--- config.mk ---
export PLATFORM = asap7
export DESIGN_NAME = plab3_mem_wr_arbiter_flat
export DESIGN_NICKNAME = d
export VERILOG_FILES = /design/src/rtl/plab3_mem_pkg.sv /design/src/rtl/plab3_mem_wr_arbiter_if.sv /design/src/rtl/plab3_mem_wben_gen.sv /design/src/rtl/plab3_mem_wr_arbiter.sv /design/src/flat_wrapper.sv
export SDC_FILE = /design/constraint.sdc
export NUM_CORES = 1
export LEC_CHECK = 0
export BUFFER_PORTS_ARGS = -buffer_cell BUFx2_ASAP7_75t_R
export CORE_UTILIZATION = 40
export CORNER = WC
export CTS_CLUSTER_DIAMETER = 20
export DETAILED_ROUTE_END_ITERATION = 10
export PLACE_DENSITY = 0.81
export SYNTH_ARGS = -nofsm -noshare
export SYNTH_HDL_FRONTEND = slang
export SYNTH_SLANG_ARGS = --single-unit
--- constraint.sdc ---
# times in ps, capacitances in fF
create_clock -name clk -period 720 [get_ports clk]
set_input_delay 36 -clock clk [delete_from_list [all_inputs] [get_ports clk]]
set_output_delay 36 -clock clk [all_outputs]
set_load 2 [all_outputs]
--- src/rtl/plab3_mem_pkg.sv ---
// Shared definitions for the plab3 memory write path: FSM state encoding and word width.
package plab3_mem_pkg;

   localparam int WORD_NBITS = 32;

   typedef enum logic [1:0] {
      IDLE   = 2'd0,
      WRITE  = 2'd1,
      BUBBLE = 2'd2
   } wr_arb_state_e;

endpackage

--- src/rtl/plab3_mem_wr_arbiter_if.sv ---
// Bundle of the two requester handshakes and the array write port.
// slave = the arbiter; master = the side driving requests and observing the array port.
interface plab3_mem_wr_arbiter_if
   import plab3_mem_pkg::*;
#(
   parameter int p_off_nbits = 2,
   parameter int p_idx_nbits = 8
);

   logic                                req0_val, req1_val;
   logic                                req0_rdy, req1_rdy;
   logic [p_idx_nbits-1:0]              req0_idx, req1_idx;
   logic [p_off_nbits-1:0]              req0_off, req1_off;
   logic [WORD_NBITS-1:0]               req0_data, req1_data;
   logic                                req0_domain, req1_domain;
   logic                                req0_ack, req1_ack;

   logic                                arr_wen;
   logic [p_idx_nbits-1:0]              arr_idx;
   logic [(1<<(p_off_nbits+2))-1:0]     arr_wben;
   logic [(WORD_NBITS<<p_off_nbits)-1:0] arr_wdata;
   logic                                arr_domain;

   modport slave (
      input  req0_val, req0_idx, req0_off, req0_data, req0_domain,
      input  req1_val, req1_idx, req1_off, req1_data, req1_domain,
      output req0_rdy, req0_ack, req1_rdy, req1_ack,
      output arr_wen, arr_idx, arr_wben, arr_wdata, arr_domain
   );

   modport master (
      output req0_val, req0_idx, req0_off, req0_data, req0_domain,
      output req1_val, req1_idx, req1_off, req1_data, req1_domain,
      input  req0_rdy, req0_ack, req1_rdy, req1_ack,
      input  arr_wen, arr_idx, arr_wben, arr_wdata, arr_domain
   );

endinterface

--- src/rtl/plab3_mem_wben_gen.sv ---
// Word offset to byte enables: the four bytes of the addressed word are enabled.
module plab3_mem_wben_gen #(
   parameter int p_off_nbits = 2
) (
   input  logic [p_off_nbits-1:0]            off,
   output logic [(1<<(p_off_nbits+2))-1:0]   wben
);

   localparam int NBYTES = 1 << (p_off_nbits + 2);

   for (genvar i = 0; i < NBYTES; i++) begin : g_byte
      assign wben[i] = (off == p_off_nbits'(i / 4));
   end

endmodule

--- src/rtl/plab3_mem_wr_arbiter.sv ---
// Two-requester round-robin arbiter feeding a single-word write into a line-wide array port.
// Optional feature: PLAB3_MEM_WR_ARB_DOMAIN_ISOLATE_EN inserts a bubble between cross-domain writes.
module plab3_mem_wr_arbiter
   import plab3_mem_pkg::*;
#(
   parameter int p_off_nbits = 2,
   parameter int p_idx_nbits = 8
) (
   input logic                      clk,
   input logic                      reset,
   plab3_mem_wr_arbiter_if.slave    bus
);

   localparam int NWORDS = 1 << p_off_nbits;
   localparam int NBYTES = 1 << (p_off_nbits + 2);

   wr_arb_state_e              state, state_next;
   logic                       ptr;
   logic [p_idx_nbits-1:0]     idx_q;
   logic [p_off_nbits-1:0]     off_q;
   logic [WORD_NBITS-1:0]      data_q;
   logic                       dom_q;
   logic                       win_q;

   logic                       sel_any, sel_both, sel_id, xfer;
   logic [NBYTES-1:0]          wben_raw;

   // Winner for this cycle; the pointer only breaks ties.
   assign sel_any  = bus.req0_val | bus.req1_val;
   assign sel_both = bus.req0_val & bus.req1_val;
   assign sel_id   = sel_both ? ptr : bus.req1_val;
   assign xfer     = (state == IDLE) && sel_any && !reset;

   always_comb begin
      state_next = state;
      case (state)
         IDLE:   if (xfer) state_next = WRITE;
         WRITE: begin
            state_next = IDLE;
`ifdef PLAB3_MEM_WR_ARB_DOMAIN_ISOLATE_EN
            if (sel_any && ((sel_id ? bus.req1_domain : bus.req0_domain) != dom_q))
               state_next = BUBBLE;
`endif
         end
         BUBBLE: state_next = IDLE;
         default: state_next = IDLE;
      endcase
   end

   always_ff @(posedge clk) begin
      if (reset) begin
         state  <= IDLE;
         ptr    <= 1'b0;
         idx_q  <= '0;
         off_q  <= '0;
         data_q <= '0;
         dom_q  <= 1'b0;
         win_q  <= 1'b0;
      end else begin
         state <= state_next;
         if (xfer) begin
            idx_q  <= sel_id ? bus.req1_idx    : bus.req0_idx;
            off_q  <= sel_id ? bus.req1_off    : bus.req0_off;
            data_q <= sel_id ? bus.req1_data   : bus.req0_data;
            dom_q  <= sel_id ? bus.req1_domain : bus.req0_domain;
            win_q  <= sel_id;
            if (sel_both) ptr <= ~sel_id;
         end
      end
   end

   plab3_mem_wben_gen #(.p_off_nbits(p_off_nbits)) u_wben (
      .off  (off_q),
      .wben (wben_raw)
   );

   // Reset gates the strobes combinationally so a write caught by reset is never acked.
   assign bus.req0_rdy   = (state == IDLE) && !reset && sel_any && !sel_id;
   assign bus.req1_rdy   = (state == IDLE) && !reset && sel_any &&  sel_id;
   assign bus.arr_wen    = (state == WRITE) && !reset;
   assign bus.req0_ack   = bus.arr_wen && !win_q;
   assign bus.req1_ack   = bus.arr_wen &&  win_q;
   assign bus.arr_wben   = bus.arr_wen ? wben_raw : '0;
   assign bus.arr_idx    = idx_q;
   assign bus.arr_domain = dom_q;
   assign bus.arr_wdata  = {NWORDS{data_q}};

endmodule
--- src/flat_wrapper.sv ---
// flat-port wrapper written by rule: the top's interface ports become plain ports
module plab3_mem_wr_arbiter_flat import plab3_mem_pkg::*;
#(
   parameter int p_off_nbits = 2,
   parameter int p_idx_nbits = 8
)
  (clk, reset, bus_req0_val, bus_req0_idx, bus_req0_off, bus_req0_data, bus_req0_domain, bus_req1_val, bus_req1_idx, bus_req1_off, bus_req1_data, bus_req1_domain, bus_req0_rdy, bus_req0_ack, bus_req1_rdy, bus_req1_ack, bus_arr_wen, bus_arr_idx, bus_arr_wben, bus_arr_wdata, bus_arr_domain);
  plab3_mem_wr_arbiter_if #(.p_off_nbits(p_off_nbits), .p_idx_nbits(p_idx_nbits)) bus_i ();
  input logic clk;
  input logic reset;
  input wire logic [$bits(bus_i.req0_val)-1:0] bus_req0_val;
  input wire logic [$bits(bus_i.req0_idx)-1:0] bus_req0_idx;
  input wire logic [$bits(bus_i.req0_off)-1:0] bus_req0_off;
  input wire logic [$bits(bus_i.req0_data)-1:0] bus_req0_data;
  input wire logic [$bits(bus_i.req0_domain)-1:0] bus_req0_domain;
  input wire logic [$bits(bus_i.req1_val)-1:0] bus_req1_val;
  input wire logic [$bits(bus_i.req1_idx)-1:0] bus_req1_idx;
  input wire logic [$bits(bus_i.req1_off)-1:0] bus_req1_off;
  input wire logic [$bits(bus_i.req1_data)-1:0] bus_req1_data;
  input wire logic [$bits(bus_i.req1_domain)-1:0] bus_req1_domain;
  output wire logic [$bits(bus_i.req0_rdy)-1:0] bus_req0_rdy;
  output wire logic [$bits(bus_i.req0_ack)-1:0] bus_req0_ack;
  output wire logic [$bits(bus_i.req1_rdy)-1:0] bus_req1_rdy;
  output wire logic [$bits(bus_i.req1_ack)-1:0] bus_req1_ack;
  output wire logic [$bits(bus_i.arr_wen)-1:0] bus_arr_wen;
  output wire logic [$bits(bus_i.arr_idx)-1:0] bus_arr_idx;
  output wire logic [$bits(bus_i.arr_wben)-1:0] bus_arr_wben;
  output wire logic [$bits(bus_i.arr_wdata)-1:0] bus_arr_wdata;
  output wire logic [$bits(bus_i.arr_domain)-1:0] bus_arr_domain;
  assign bus_i.req0_val = bus_req0_val;
  assign bus_i.req0_idx = bus_req0_idx;
  assign bus_i.req0_off = bus_req0_off;
  assign bus_i.req0_data = bus_req0_data;
  assign bus_i.req0_domain = bus_req0_domain;
  assign bus_i.req1_val = bus_req1_val;
  assign bus_i.req1_idx = bus_req1_idx;
  assign bus_i.req1_off = bus_req1_off;
  assign bus_i.req1_data = bus_req1_data;
  assign bus_i.req1_domain = bus_req1_domain;
  assign bus_req0_rdy = bus_i.req0_rdy;
  assign bus_req0_ack = bus_i.req0_ack;
  assign bus_req1_rdy = bus_i.req1_rdy;
  assign bus_req1_ack = bus_i.req1_ack;
  assign bus_arr_wen = bus_i.arr_wen;
  assign bus_arr_idx = bus_i.arr_idx;
  assign bus_arr_wben = bus_i.arr_wben;
  assign bus_arr_wdata = bus_i.arr_wdata;
  assign bus_arr_domain = bus_i.arr_domain;
  plab3_mem_wr_arbiter #(.p_off_nbits(p_off_nbits), .p_idx_nbits(p_idx_nbits)) u_core (.clk(clk), .reset(reset), .bus(bus_i));
endmodule
==> impl_metrics.json <==
{
  "overflow": 0,
  "max_clock_freq_ghz": 1.86,
  "routabilityCongestion": 0.542,
  "cts_hold_buffers": 11,
  "drc": 0,
  "synth_cell_types": 18,
  "die_area_um2": 154,
  "drt_iter0_markers": 48,
  "critPathArrivalTime_ps": 503,
  "synth_nets": 496,
  "clk_pin_slew_ps": 63,
  "wl_per_cell_um": 1.84,
  "required_ps": 684,
  "htreeDepth": 2,
  "hold_viol": 0,
  "postLayoutCoreUtil": 0.533,
  "num_rows": 38,
  "grt_max_degree": 46,
  "cts_resized": 0,
  "power.density_mw_per_mm2": 2900,
  "fin_worst_skew_ps": 9.07,
  "path_class": "reg -> out",
  "drt_first_pass_iters": 4,
  "grt_pass1_vias": 3902,
  "setup_viol": 0,
  "totalWireLength_um": 1180,
  "relSlewSlack": 0.225,
  "cts_setup_buffers": 0,
  "gr-usage-all-layers": 0.0867,
  "nFillCells": 549,
  "status": "finished clean",
  "numCtsBuffers": 5,
  "syn_inst": 406,
  "hold_ws_ps": 6.66,
  "synth_area_per_cell_um2": 0.107,
  "fin_setup_tns_ps": 0,
  "cts_root_buffer": "BUFx2",
  "grt_pass1_wl_um": 1760,
  "ys_warn_count": 1,
  "finalMaxSlewViolations": 0,
  "ys_ff_latch": 46,
  "start_util": 0.407,
  "die_w_um": 12.4,
  "fp.dieH_um": 12.4,
  "worst_pin_slew_ps": 248,
  "io_buffers": 247,
  "synthesis.area_um2": 43.3,
  "num_antenna_cells": 0,
  "area_growth_pct": 30.9,
  "ir_worst_vdd_v": 0.00113,
  "rsz0062_at_grt": "false",
  "endpoint_kind": "output pin",
  "drv_cap": 0,
  "critPathMaxFanout": 33,
  "clock_path_buffers": 2,
  "fin_crit_ps": 539,
  "synth_area_leader_cell": "DFFHQNx1",
  "yosysTopAreaCellShare": 0.310,
  "drive_above_1_share": 0.661,
  "nets": 655,
  "antenna_left": 0,
  "fin_crit_sh": 0.749,
  "via_count": 3984,
  "clock-sinks": 46,
  "io_pins": 248,
  "viasPerCell": 6.21,
  "tritoncts": "done",
  "clk-insertion-delay-late_ps": 83,
  "core-area_um2": 106,
  "hpwl_um": 878,
  "power.leakage_nw": 802,
  "synth.area.top_cells": "DFFHQNx1, BUFx2, OA21x2, AND3x1, AO21x1",
  "holdCritPathClass": "in -> reg",
  "cp-start-kind": "flip-flop",
  "ys_seq_area_frac": 0.310
}
## layer usage
metal	track usage	wire (um)	part of all wire	up-vias
M1	-	-	-	1537
M3	0.160	506	0.43	375
M4	0.0537	180	0.15	133
M2	0.169	375	0.32	1939
M6	0	0	0	0
M5	0.0471	119	0.10	0
M7	0	0	0	-
## state kept, by name (all words and copies together), names as in the netlist
signal and cells:
u_core.bus.arr_idx 8, u_core.ptr 1, u_core.bus.arr_domain 1, u_core.state 1, u_core.data_q 32, u_core.off_q 2
u_core.win_q 1
## Yosys cell counts (all sizes together)
library cell / n
NAND2: 2
OR4: 1
AND2: 3
AND4: 1
AND3: 47
BUF: 133
AO22: 11
DFFHQN: 46
XNOR2: 1
AO21: 33
INV: 48
OA21: 75
NOR2: 3
OR3: 2
## cell families after synthesis
kind of cell,after synthesis,share of synthesized area
AOI/OAI and AO/OA,119,0.277
xor gates and xnor gates,1,0.00370
buffers and inverters,181,0.290
DFF,46,0.310
and+or+nand+nor,59,0.120
## layout by cell type (no fill, tap or decap)
cell type    n
OR3x1        2
NAND2x1      2
INVx2        1
OA21x2      75
AND3x1      47
AO22x1      11
NOR2x1       3
INVx1       46
AND4x1       1
BUFx4f       1
INVx6        1
AO21x1      33
BUFx10       1
OR4x1        1
AND2x2       3
BUFx2      290
BUFx3        1
XNOR2x2      1
DFFHQNx1    46
## power by group
part	internal [W]	switching, W
clock	0.0000132	0.0000185
combinational	0.0000329	0.0000316
sequential	0.0000658	0.00000169
total	0.000112	0.0000518
## metrics by stage
stage                     std cells  instance area (um^2)  total power (W)  setup slack (ps)
after CTS                       618                  55.0         0.000164               178
after global routing            642                  56.7         0.000171               154
after floorplan                 406                  43.3         0.000119               384
after detailed placement        599                  53.4         0.000133               226
final                           642                  56.7         0.000164               181
after global placement          599                  53.4         0.000132               234
## final cells by class
class                      count  area, um^2  share of cell area
clock buffer                   8       0.758              0.0134
tap                           76        2.22              0.0391
inverter                      48        2.19              0.0386
timing repair buffer         285        20.8               0.367
sequential                    46        13.4               0.237
multi-input combinational    179        17.3               0.306
## critical path, stage by stage, from the launching register on
cell	delay [ps]
DFFHQNx1	101
NAND2x1	35
BUFx2	101
AND4x1	118
BUFx2	59
## path summary, 6_finish.rpt
kind / startpoint / endpoint / slack [ps] / cells past startpoint
max: u_core.ptr / bus_req1_rdy / 181 / 4
min: bus_req0_data[11] / u_core.data_q[11] / 7 / 3
max reg2reg: u_core.ptr / u_core.data_q[4] / 237 / 6
min reg2reg: u_core.win_q / u_core.win_q / 115 / 2
Note: power is estimated with default switching activity, not from simulation.
